**src/rtl/ex_mem_stage.sv**
```systemverilog
// ex_mem_stage: EX/MEM pipeline register built as a 2-entry in-order skid
// buffer with valid/ready handshakes on both sides, a synchronous flush and
// a forwarding tap taken from the head entry.
//
// Optional feature: define EXMEM_ZERO_FLAG_EN to add the OutZero output,
// a per-entry flag that is set when the accepted ALUResult is zero.
//
// Ports
//   Clk, Reset                   clock, asynchronous active-low reset
//   InValid/InReady              EX-side handshake
//   ALUResult, WriteData, Rd     incoming bundle fields
//   Ctrl                         {RegWrite, MemRead, MemWrite, MemToReg}
//   Flush                        synchronous discard of all held bundles
//   OutValid/OutReady            MEM-side handshake
//   OutALUResult, OutWriteData,
//   OutRd, OutCtrl               head bundle fields
//   FwdRegWrite, FwdRd, FwdData  forwarding tap from the head entry
//   Occupancy                    held bundle count (0..2)
//   OutZero                      head zero flag (EXMEM_ZERO_FLAG_EN only)
module ex_mem_stage #(
   parameter int unsigned DATA_W = 32,
   parameter int unsigned REG_W  = 5
) (
   input  logic              Clk,
   input  logic              Reset,
   input  logic              InValid,
   output logic              InReady,
   input  logic [DATA_W-1:0] ALUResult,
   input  logic [DATA_W-1:0] WriteData,
   input  logic [REG_W-1:0]  Rd,
   input  logic [3:0]        Ctrl,
   input  logic              Flush,
   output logic              OutValid,
   input  logic              OutReady,
   output logic [DATA_W-1:0] OutALUResult,
   output logic [DATA_W-1:0] OutWriteData,
   output logic [REG_W-1:0]  OutRd,
   output logic [3:0]        OutCtrl,
   output logic              FwdRegWrite,
   output logic [REG_W-1:0]  FwdRd,
   output logic [DATA_W-1:0] FwdData,
`ifdef EXMEM_ZERO_FLAG_EN
   output logic              OutZero,
`endif
   output logic [1:0]        Occupancy
);

   localparam int unsigned DEPTH  = 2;
   localparam int unsigned OCC_W  = 2;
   localparam int unsigned CTRL_W = 4;

   typedef struct packed {
      logic [DATA_W-1:0] alu;
      logic [DATA_W-1:0] wdata;
      logic [REG_W-1:0]  rd;
      logic [CTRL_W-1:0] ctrl;
   } bundle_t;

   // Control state
   logic [OCC_W-1:0] occ_q, occ_d;
   logic             wr_ptr_q, wr_ptr_d;
   logic             rd_ptr_q, rd_ptr_d;

   // Payload storage; data is left unreset and masked by OutValid
   bundle_t          mem_q [DEPTH];
   bundle_t          in_bundle;
   bundle_t          head;

   logic             push;
   logic             pop;
   logic             out_valid;

   assign in_bundle = '{alu: ALUResult, wdata: WriteData, rd: Rd, ctrl: Ctrl};

   // Ready depends only on registered occupancy, never on OutReady
   assign InReady   = (occ_q < OCC_W'(DEPTH));
   assign out_valid = (occ_q != '0);
   assign push      = InValid && InReady;
   assign pop       = out_valid && OutReady;

   // Control state register
   always_ff @(posedge Clk or negedge Reset) begin
      if (!Reset) begin
         occ_q    <= '0;
         wr_ptr_q <= 1'b0;
         rd_ptr_q <= 1'b0;
      end else begin
         occ_q    <= occ_d;
         wr_ptr_q <= wr_ptr_d;
         rd_ptr_q <= rd_ptr_d;
      end
   end

   // Next-state: flush wins over any accept or pop
   always_comb begin
      occ_d    = occ_q;
      wr_ptr_d = wr_ptr_q;
      rd_ptr_d = rd_ptr_q;
      if (Flush) begin
         occ_d    = '0;
         wr_ptr_d = 1'b0;
         rd_ptr_d = 1'b0;
      end else begin
         if (push) wr_ptr_d = ~wr_ptr_q;
         if (pop)  rd_ptr_d = ~rd_ptr_q;
         case ({push, pop})
            2'b10:   occ_d = occ_q + OCC_W'(1);
            2'b01:   occ_d = occ_q - OCC_W'(1);
            default: occ_d = occ_q;
         endcase
      end
   end

   // Payload write at the tail
   always_ff @(posedge Clk) begin
      if (push && !Flush) begin
         mem_q[wr_ptr_q] <= in_bundle;
      end
   end

`ifdef EXMEM_ZERO_FLAG_EN
   logic zero_q [DEPTH];

   // Zero flag stored alongside each bundle
   always_ff @(posedge Clk or negedge Reset) begin
      if (!Reset) begin
         zero_q[0] <= 1'b0;
         zero_q[1] <= 1'b0;
      end else if (push && !Flush) begin
         zero_q[wr_ptr_q] <= (ALUResult == '0);
      end
   end

   assign OutZero = out_valid && zero_q[rd_ptr_q];
`endif

   // Head selection uses registered state only
   assign head         = mem_q[rd_ptr_q];
   assign OutValid     = out_valid;
   assign OutALUResult = head.alu;
   assign OutWriteData = head.wdata;
   assign OutRd        = head.rd;
   assign OutCtrl      = out_valid ? head.ctrl : '0;
   assign Occupancy    = occ_q;

   // Forwarding tap mirrors the head entry
   assign FwdRegWrite  = out_valid && head.ctrl[3];
   assign FwdRd        = head.rd;
   assign FwdData      = head.alu;

endmodule

```
**config.mk**
```make
export PLATFORM = ihp-sg13g2
export DESIGN_NAME = ex_mem_stage
export DESIGN_NICKNAME = d
export VERILOG_FILES = /design/src/rtl/ex_mem_stage.sv
export SDC_FILE = /design/constraint.sdc
export NUM_CORES = 1
export LEC_CHECK = 0
export ABC_CLOCK_PERIOD_IN_PS = 900
export BUFFER_PORTS_ARGS = -buffer_cell sg13g2_buf_4
export CAP_MARGIN = 20
export CORE_MARGIN = 20
export CORE_UTILIZATION = 34
export DETAILED_ROUTE_END_ITERATION = 12
export PLACE_DENSITY = 0.62
export SLEW_MARGIN = 20
export SYNTH_ARGS = -nofsm -noshare
export SYNTH_HDL_FRONTEND = slang
export SYNTH_SLANG_ARGS = --single-unit
export TNS_END_PERCENT = 5
```
**constraint.sdc**
```tcl
create_clock -name Clk -period 0.9 [get_ports Clk]
set_input_delay 0.18 -clock Clk [delete_from_list [all_inputs] [get_ports Clk]]
set_output_delay 0.18 -clock Clk [all_outputs]
set_load 0.1 [all_outputs]
```
==> results of run 1 <==
## power by group
part	switching, mW	internal (mW)
combinational	6.00	4.54
clock	2.32	5.31
sequential	0.601	11.3
## routing by layer
metal	GRT usage	up-vias	share of wire
Metal1	-	2510	-
Metal2	0.1659	2064	0.57
Metal3	0.1014	15	0.43
Metal4	0	0	0.0017
Metal5	0	-	0
## cell families (layout without fill, tap and decap cells)
kind of cell	after synthesis	after routing	share of synthesized area
muxes	216	216	0.3110
DFF	150	150	0.5831
buffers and inverters	66	393	0.08379
and+or+nand+nor	18	18	0.01339
AOI/OAI and AO/OA	8	8	0.005900
xor gates and xnor gates	2	2	0.002303
other	1	146	0.0005759
## registers in the layout, summed over array words and instances, names as in the netlist
register and count:
mem_q 146, Occupancy 2, rd_ptr_q 1, wr_ptr_q 1
## cell type report
cell class	count	area [um^2]	share of cell area
inverter	3	16.33	0.0007858
tie	146	1060	0.05099
timing repair buffer	330	6496	0.3126
multi-input combinational	244	4289	0.2064
sequential	150	7354	0.3539
clock buffer	50	1511	0.07273
clock inverter	10	54.43	0.002619
## through the flow
stage               hold slack [ns]  power, mW  worst slack (ns)  instances    util
detailed placement           0.3097      20.85           -0.1977        794  0.4558
floorplan                    0.2327      19.28           -0.3618        606       -
global placement             0.3077      20.72           -0.1751        794  0.4558
global route                0.03423      31.08           -0.5084        933  0.5727
CTS                        0.004103      30.15           -0.4962        928  0.5649
finish                      0.05665      30.12           -0.4359        933  0.5727
## repair_timing
action	CTS	global route
setup endpoints to repair	261	261
endpoints found under the hold margin	142	4
hold buffers	73	2
resized for setup	134	20
pin swaps	4	1
setup buffers	1	3
## path summary, 6_finish.rpt
check | start | endpoint | slack, ns | depth (start not counted)
min in group asynchronous | Reset | rd_ptr_q$_DFFE_PN0P_ | 0.37 | 2
hold reg to reg | mem_q[1][45]$_DFFE_PP_ | mem_q[1][45]$_DFFE_PP_ | 0.31 | 1
setup / recovery | rd_ptr_q$_DFFE_PN0P_ | OutRd[3] | -0.44 | 5
max in group asynchronous | Reset | Occupancy[0]$_DFFE_PN0P_ | 0.51 | 2
hold / removal | Flush | Occupancy[0]$_DFFE_PN0P_ | 0.06 | 3
setup reg to reg | Occupancy[1]$_DFFE_PN0P_ | mem_q[0][15]$_DFFE_PP_ | -0.17 | 5
## cell usage after synthesis
cell	instances
mux2_1	216
dfrbpq_1	150
buf_1	38
buf_16	14
buf_2	9
a21oi_1	5
nand2b_1	5
nand2_1	4
nor2_1	4
inv_1	3
buf_8	2
nor2b_1	2
nor3_2	2
o21ai_1	2
a22oi_1	1
nand2b_2	1
tiehi	1
xnor2_1	1
xor2_1	1
## critical path: cells and delay by family, from the launching register on
family	cells	cell delay [ns]
buffers and inverters	4	0.37
flip-flops	1	0.22
multiplexers	1	0.20
==> flow_metrics.tcl, run 1 <==
set metrics [dict create \
    clockBufferDepth 3 \
    wl_metal4_um 44 \
    cts_buffers 49 \
    initial_core_util 0.3473 \
    design_area_um2 20780 \
    min_period_over_period 1.484 \
    layout_setup_ws_ns -0.4359 \
    wl_metal2_um 15010 \
    io_buffers 192 \
    timing.critical_path.mode_cell "buf_8" \
    drv_cap 0 \
    leakage_nw 1244 \
    io_pins 193 \
    dr.pass1.iters 4 \
    cts_max_level 5 \
    min_period_ns 1.336 \
    powerDensity_nw_per_um2 1449 \
    final_common_cell "mux2_1" \
    critPathCaptureType "output port" \
    crit_chain "buf_2, buf_8, buf_16, mux2_2, buf_8" \
    clkTransAtPathRegs_ns 0.03 \
    synth_area_leaders "dfrbpq_1, mux2_1, buf_16" \
    grt-ovfl-total 0 \
    worst-path-max-fanout 6 \
    drv_fanout 1 \
    start_kind "flop" \
    synth_area_leader_cell "dfrbpq_1" \
    clock_sinks 150 \
    clkLatencyLatePin_ns 0.37 \
    yosys_warnings 1 \
    required_ns 0.72 \
    wl_per_cell_um 28.16 \
    critPathMaxStageDelay_ns 0.22 \
    synth_area_per_cell_um2 27.34 \
    min_path_type "input port to flop" \
    areaGrowthSynthToFinish_pct 64.89 \
    slew_violations 0 \
    grt_usage 0.06509 \
    cp.arrival_ns 1.16 \
    grt_max_degree 17 \
    grt_pass1_vias 5362 \
    fill_cells 1699 \
    grt_pass1_wl_um 39940 \
    synth_seq_area_share 0.5831 \
    dieWidth_um 232.5 \
    setup_viol 260 \
    antenna_found_initial 0 \
    ys_ff_latch 150 \
    rsz0062_at_grt "true" \
    tightest_slew_ns 0.1799 \
    rows 50 \
    status "finished, violations left" \
    syn_area_um2 12600 \
    ys_types 19 \
    layout_common_cells "mux2_1, buf_8, dfrbpq_1" \
    tap_cells 0 \
    timing.slew.headroom 0.9282 \
    path_class "flop to output port" \
    hpwl_um 19740 \
    maxClockFrequency_mhz 748.6 \
    gp_congestion 0.5631 \
    synth_top_area_share 0.5831 \
    antenna_cells 0 \
    vias 4589 \
    ant_nets 0 \
    vias_per_cell 4.919 \
    syn_inst 461 \
    drive_above_1_share 0.3730 \
    violations "fanout limit, setup timing" \
    coreArea_um2 36290 \
    dpl_cell_area_um2 16540 \
    cts_tree "built" \
    die_h_um 232.5 \
    nets 1002 \
    route.metal3.wl_um 11220 \
    drtIter0Drc 123 \
    setup-tns-final_ns -59.24 \
    crit_slowest_cell "dfrbpq_2" \
    drc 0 \
    fin_worst_skew_ns 0.005086 \
    ir_drop_v 0.02330 \
    wl_um 26270 \
    finalHoldViolCount 0 \
    dieArea_um2 54070 \
    cts_root_buffer "buf_8" \
]
No activity file was read; power rests on OpenSTA's default activity.
==> run 2, diff against run 1 <==
--- a/config.mk
+++ b/config.mk
@@ -5,12 +5,14 @@
 export SDC_FILE = /design/constraint.sdc
 export NUM_CORES = 1
 export LEC_CHECK = 0
+export ABC_AREA = 1
 export ABC_CLOCK_PERIOD_IN_PS = 900
 export BUFFER_PORTS_ARGS = -buffer_cell sg13g2_buf_4
 export CAP_MARGIN = 20
 export CORE_MARGIN = 20
 export CORE_UTILIZATION = 34
 export DETAILED_ROUTE_END_ITERATION = 12
+export MAX_ROUTING_LAYER = Metal4
 export PLACE_DENSITY = 0.62
 export SLEW_MARGIN = 20
 export SYNTH_ARGS = -nofsm -noshare
==> flow_metrics.tcl, run 2 <==
set metrics [dict create \
    setup_viol 189 \
    fin_worst_skew_ns 0.003572 \
    slew_violations 0 \
    layout_common_cells "nand2_1, o21ai_1, dfrbpq_1" \
    areaGrowthSynthToFinish_pct 62.58 \
    finalHoldViolCount 0 \
    cts_max_level 5 \
    vias 5671 \
    required_ns 0.72 \
    drv_fanout 1 \
    status "finished, violations left" \
    clkLatencyLatePin_ns 0.37 \
    ys_top_cells_by_count "nand2_1, o21ai_1, dfrbpq_1" \
    grt_pass1_wl_um 41980 \
    yosys_warnings 1 \
    ys_ff_latch 150 \
    setup-tns-final_ns -45.01 \
    violations "fanout limit, setup timing" \
    dr.pass1.iters 4 \
    dpl_cell_area_um2 16700 \
    ant_nets 0 \
    final_cells 1177 \
    rsz0062_at_grt "true" \
    cts_tree "built" \
    syn_area_um2 12610 \
    grt-ovfl-total 0 \
    maxClockFrequency_mhz 758.6 \
    layout_setup_ws_ns -0.4182 \
    synth.most_common_cell "nand2_1" \
    drv_cap 0 \
    synth_top_area_share 0.5829 \
    nets 1247 \
    ys_types 17 \
    cts_root_buffer "buf_8" \
    antenna_cells 0 \
    timing.slew.headroom 0.9306 \
    critPathCaptureType "output port" \
    clkTransAtPathRegs_ns 0.03 \
    ir_drop_v 0.08402 \
    io_buffers 192 \
    synth_area_per_cell_um2 17.76 \
    largest_reg_flops 146 \
    coreArea_um2 36290 \
    wl_um 27080 \
    cp.arrival_ns 1.14 \
    dieWidth_um 232.6 \
    start_kind "flop" \
    clock_sinks 150 \
    vias_per_cell 4.818 \
    drtIter0Drc 174 \
    syn_inst 710 \
    grt_max_degree 17 \
    dp.cells 1052 \
    grt_usage 0.09255 \
    synth_area_leaders "dfrbpq_1, o21ai_1, mux2_1" \
    drive_above_1_share 0.2991 \
    clockBufferDepth 3 \
    min_period_over_period 1.465 \
    fill_cells 1912 \
    wl_per_cell_um 23.01 \
    min_period_ns 1.318 \
    wl_metal2_um 15300 \
    initial_core_util 0.3474 \
    synth_area_leader_cell "dfrbpq_1" \
    rows 50 \
    drc 0 \
    route.metal3.wl_um 11560 \
    dieArea_um2 54080 \
    worst-path-max-fanout 6 \
    hpwl_um 20350 \
    antenna_found_initial 0 \
    leakage_nw 1201 \
    die_h_um 232.6 \
    tightest_slew_ns 0.1741 \
    design_area_um2 20500 \
    utilization 0.5648 \
    wl_metal4_um 225 \
    cts_buffers 49 \
    top_register "mem_q" \
    tap_cells 0 \
    final_common_cell "nand2_1" \
    powerDensity_nw_per_um2 2177 \
    min_path_type "input port to flop" \
    ys.flop_type "dfrbpq_1" \
    path_class "flop to output port" \
    io_pins 193 \
    synth_seq_area_share 0.5829 \
    gp_congestion 0.6695 \
    grt_pass1_vias 6322 \
]
[run 2: cell count changes after synthesis, sizes merged]
cell / previous run / this run
nor3: 2 / 0
nand2: 4 / 162
nor2: 4 / 2
inv: 3 / 85
buf: 63 / 78
nand2b: 6 / 0
o21ai: 2 / 153
mux2: 216 / 69
xor2: 1 / 0
nor2b: 2 / 1
nand3: 0 / 4
xnor2: 1 / 0
a22oi: 1 / 0
[run 2: final cells by class]
type                    count  area [um^2]  share of cell area
flip-flops and latches    150         7354              0.3588
repair buffers            341         6026              0.2940
multi-input cells         396         4017              0.1960
clock buffers              49         1504             0.07339
tie cells                 146         1060             0.05170
inverters                  85        480.8             0.02346
clock inverters            10        54.43            0.002656
[run 2: through the flow]
step	power (mW)	worst slack (ns)	hold WS, ns
after CTS	44.26	-0.4503	0.0003013
final	44.61	-0.4182	0.01995
after detailed placement	33.74	-0.1776	0.2797
after floorplan	29.54	-0.7069	0.2669
after global routing	46.28	-0.4786	0.003260
after global placement	33.57	-0.1279	0.2755
[run 2: routing by layer]
metal / part of all wire / vias up / track usage
Metal1: - / 3148 / -
Metal5: 0 / - / -
Metal4: 0.0083 / 0 / 0.0009655
Metal3: 0.43 / 32 / 0.1055
Metal2: 0.56 / 2491 / 0.1675
[run 2: power breakdown]
group	internal (mW)	switching, mW	total, mW
sequential	13.4	1.07	14.5
combinational	8.39	14.1	22.5
clock	5.30	2.35	7.65
[run 2: logic make-up (layout without fill, tap and decap cells)]
kind of cell,count (synthesis),count (layout),share of synthesized area
AOI/OAI and AO/OA,158,158,0.1137
buffers and inverters,163,485,0.1041
DFF,150,150,0.5829
muxes,69,69,0.09931
other,1,146,0.0005757
and+or+nand+nor,169,169,0.09945
[run 2: critical path, cell delays in order, from the launching register on]
cell	delay, ns
dfrbpq_2	0.21
buf_8	0.10
buf_8	0.09
mux2_2	0.25
buf_16	0.12
[run 2: worst paths after layout]
| kind | startpoint | cells past startpoint | slack (ns) | end |
|---|---|---|---|---|
| worst min-delay path | WriteData[28] | 3 | 0.02 | mem_q[1][37]$_DFFE_PP_ |
| worst max register to register | Occupancy[1]$_DFFE_PN0P_ | 8 | -0.10 | mem_q[1][18]$_DFFE_PP_ |
| worst min register to register | mem_q[1][65]$_DFFE_PP_ | 2 | 0.29 | mem_q[1][65]$_DFFE_PP_ |
| max in group asynchronous | Reset | 2 | 0.49 | wr_ptr_q$_DFFE_PN0P_ |
| worst max-delay path | rd_ptr_q$_DFFE_PN0P_ | 4 | -0.42 | FwdData[16] |
| min in group asynchronous | Reset | 2 | 0.39 | Occupancy[1]$_DFFE_PN0P_ |
[run 2: repair_timing]
action	4_1_cts	5_1_grt
gates resized for setup	117	30
endpoints found under the setup margin	223	261
endpoints found under the hold margin	118	2
pin swaps	5	0
hold buffers	64	1
setup buffers	1	0
==> run 3, diff against run 2 <==
--- a/config.mk
+++ b/config.mk
@@ -9,6 +9,7 @@
 export ABC_CLOCK_PERIOD_IN_PS = 900
 export BUFFER_PORTS_ARGS = -buffer_cell sg13g2_buf_4
 export CAP_MARGIN = 20
+export CORE_ASPECT_RATIO = 0.5
 export CORE_MARGIN = 20
 export CORE_UTILIZATION = 34
 export DETAILED_ROUTE_END_ITERATION = 12
==> flow_metrics.tcl, run 3 (synthesis gave the netlist of run 2 again) <==
set metrics [dict create \
    min_path_type "input port to flop" \
    cp.arrival_ns 1.14 \
    hpwl_um 20530 \
    vias 5699 \
    drv_cap 0 \
    grt_pass1_wl_um 42150 \
    min_period_over_period 1.463 \
    clock_sinks 150 \
    dieArea_um2 55020 \
    initial_core_util 0.3507 \
    design_area_um2 20300 \
    critPathCaptureType "output port" \
    violations "fanout limit, setup timing" \
    rsz0062_at_grt "true" \
    powerDensity_nw_per_um2 2198 \
    layout_common_cells "nand2_1, o21ai_1, dfrbpq_1" \
    grt-ovfl-total 0 \
    ir_drop_v 0.03860 \
    cts_max_level 5 \
    min_period_ns 1.317 \
    drc 0 \
    wl_per_cell_um 23.28 \
    antenna_cells 0 \
    wl_metal4_um 316 \
    die_h_um 176.2 \
    cts_root_buffer "buf_8" \
    ant_nets 0 \
    dieWidth_um 312.3 \
    drtIter0Drc 196 \
    top_register "mem_q" \
    grt_max_degree 17 \
    vias_per_cell 4.863 \
    io_buffers 192 \
    finalHoldWorstSlack_ns 0.01636 \
    cts_tree "built" \
    slew_violations 0 \
    dp_slack_ns -0.1511 \
    coreArea_um2 35940 \
    dpl_cell_area_um2 16740 \
    antenna_found_initial 0 \
    nets 1241 \
    route.metal3.wl_um 8711 \
    clkTransAtPathRegs_ns 0.03 \
    drv_fanout 1 \
    areaGrowthSynthToFinish_pct 61.04 \
    wl_um 27290 \
    path_class "flop to output port" \
    timing.slew.headroom 0.9321 \
    grt_usage 0.08960 \
    setup_viol 255 \
    gp_congestion 0.5779 \
    required_ns 0.72 \
    worst-path-max-fanout 6 \
    rows 35 \
    grt_pass1_vias 6200 \
    start_kind "flop" \
    cts_buffers 49 \
    fin_worst_skew_ns 0.004412 \
    tap_cells 0 \
    drive_above_1_share 0.2986 \
    layout_setup_ws_ns -0.4168 \
    largest_reg_flops 146 \
    wl_metal2_um 18260 \
    finalHoldViolCount 0 \
    clkLatencyLatePin_ns 0.36 \
    final_common_cell "nand2_1" \
    io_pins 193 \
    utilization 0.5648 \
    tightest_slew_ns 0.1703 \
    clockBufferDepth 3 \
    status "finished, violations left" \
    dr.pass1.iters 4 \
    maxClockFrequency_mhz 759.4 \
    leakage_nw 1202 \
]
run 3: cell count changes in the layout (fill, tap and decap cells not counted), moves of 2 or more:
cell and change:
buf_1 +10, buf_16 +4, buf_2 +11, buf_4 -6
buf_8 -9, dlygate4sd3_1 -15, mux2_1 +2, mux2_2 -2
run 3: repair_timing:
item,in CTS,in global routing
hold buffers,48,2
setup endpoints to repair,256,263
gates cloned,0,0
gates resized for setup,114,31
pin swaps,1,1
hold endpoints to repair,82,2
setup buffers,2,2
run 3: critical path, cell delays in order (launching register included):
cell and delay [ns]:
dfrbpq_2 0.23, buf_8 0.11, buf_8 0.08, mux2_2 0.23, buf_16 0.12
run 3: worst paths after layout:
check / from / end / slack (ns) / cells past startpoint
setup reg to reg: Occupancy[1]$_DFFE_PN0P_ / mem_q[1][12]$_DFFE_PP_ / -0.10 / 7
setup / recovery: rd_ptr_q$_DFFE_PN0P_ / FwdRd[1] / -0.42 / 4
max in group asynchronous: Reset / Occupancy[1]$_DFFE_PN0P_ / 0.48 / 2
min in group asynchronous: Reset / wr_ptr_q$_DFFE_PN0P_ / 0.40 / 2
hold / removal: Ctrl[1] / mem_q[1][1]$_DFFE_PP_ / 0.02 / 3
hold reg to reg: mem_q[0][43]$_DFFE_PP_ / mem_q[0][43]$_DFFE_PP_ / 0.28 / 2
run 3: layer usage:
layer,vias up,track usage,share of wire
Metal4,0,0.001339,0.012
Metal1,3141,-,-
Metal2,2522,0.1886,0.67
Metal5,-,-,0
Metal3,36,0.08122,0.32
run 3: layout make-up:
| class | count | area, um^2 |
|---|---|---|
| tie cells | 146 | 1060 |
| inverters | 85 | 480.8 |
| multi-input cells | 396 | 4013 |
| repair buffers | 335 | 5828 |
| clock buffers | 50 | 1511 |
| flip-flops and latches | 150 | 7354 |
| fillers | 1829 | 15640 |
| clock inverters | 10 | 54.43 |
run 3: power breakdown:
part / internal [mW] / switching (mW)
clock: 5.31 / 2.36
sequential: 13.4 / 1.07
combinational: 8.32 / 14.1
run 3: through the flow:
step	total power, mW	instances	setup TNS, ns
after global routing	46.22	1172	-66.58
final	44.63	1172	-49.34
after global placement	33.64	1059	-19.59
after floorplan	29.54	855	-44.99
after detailed placement	33.82	1059	-22.98
after CTS	44.32	1169	-55.95
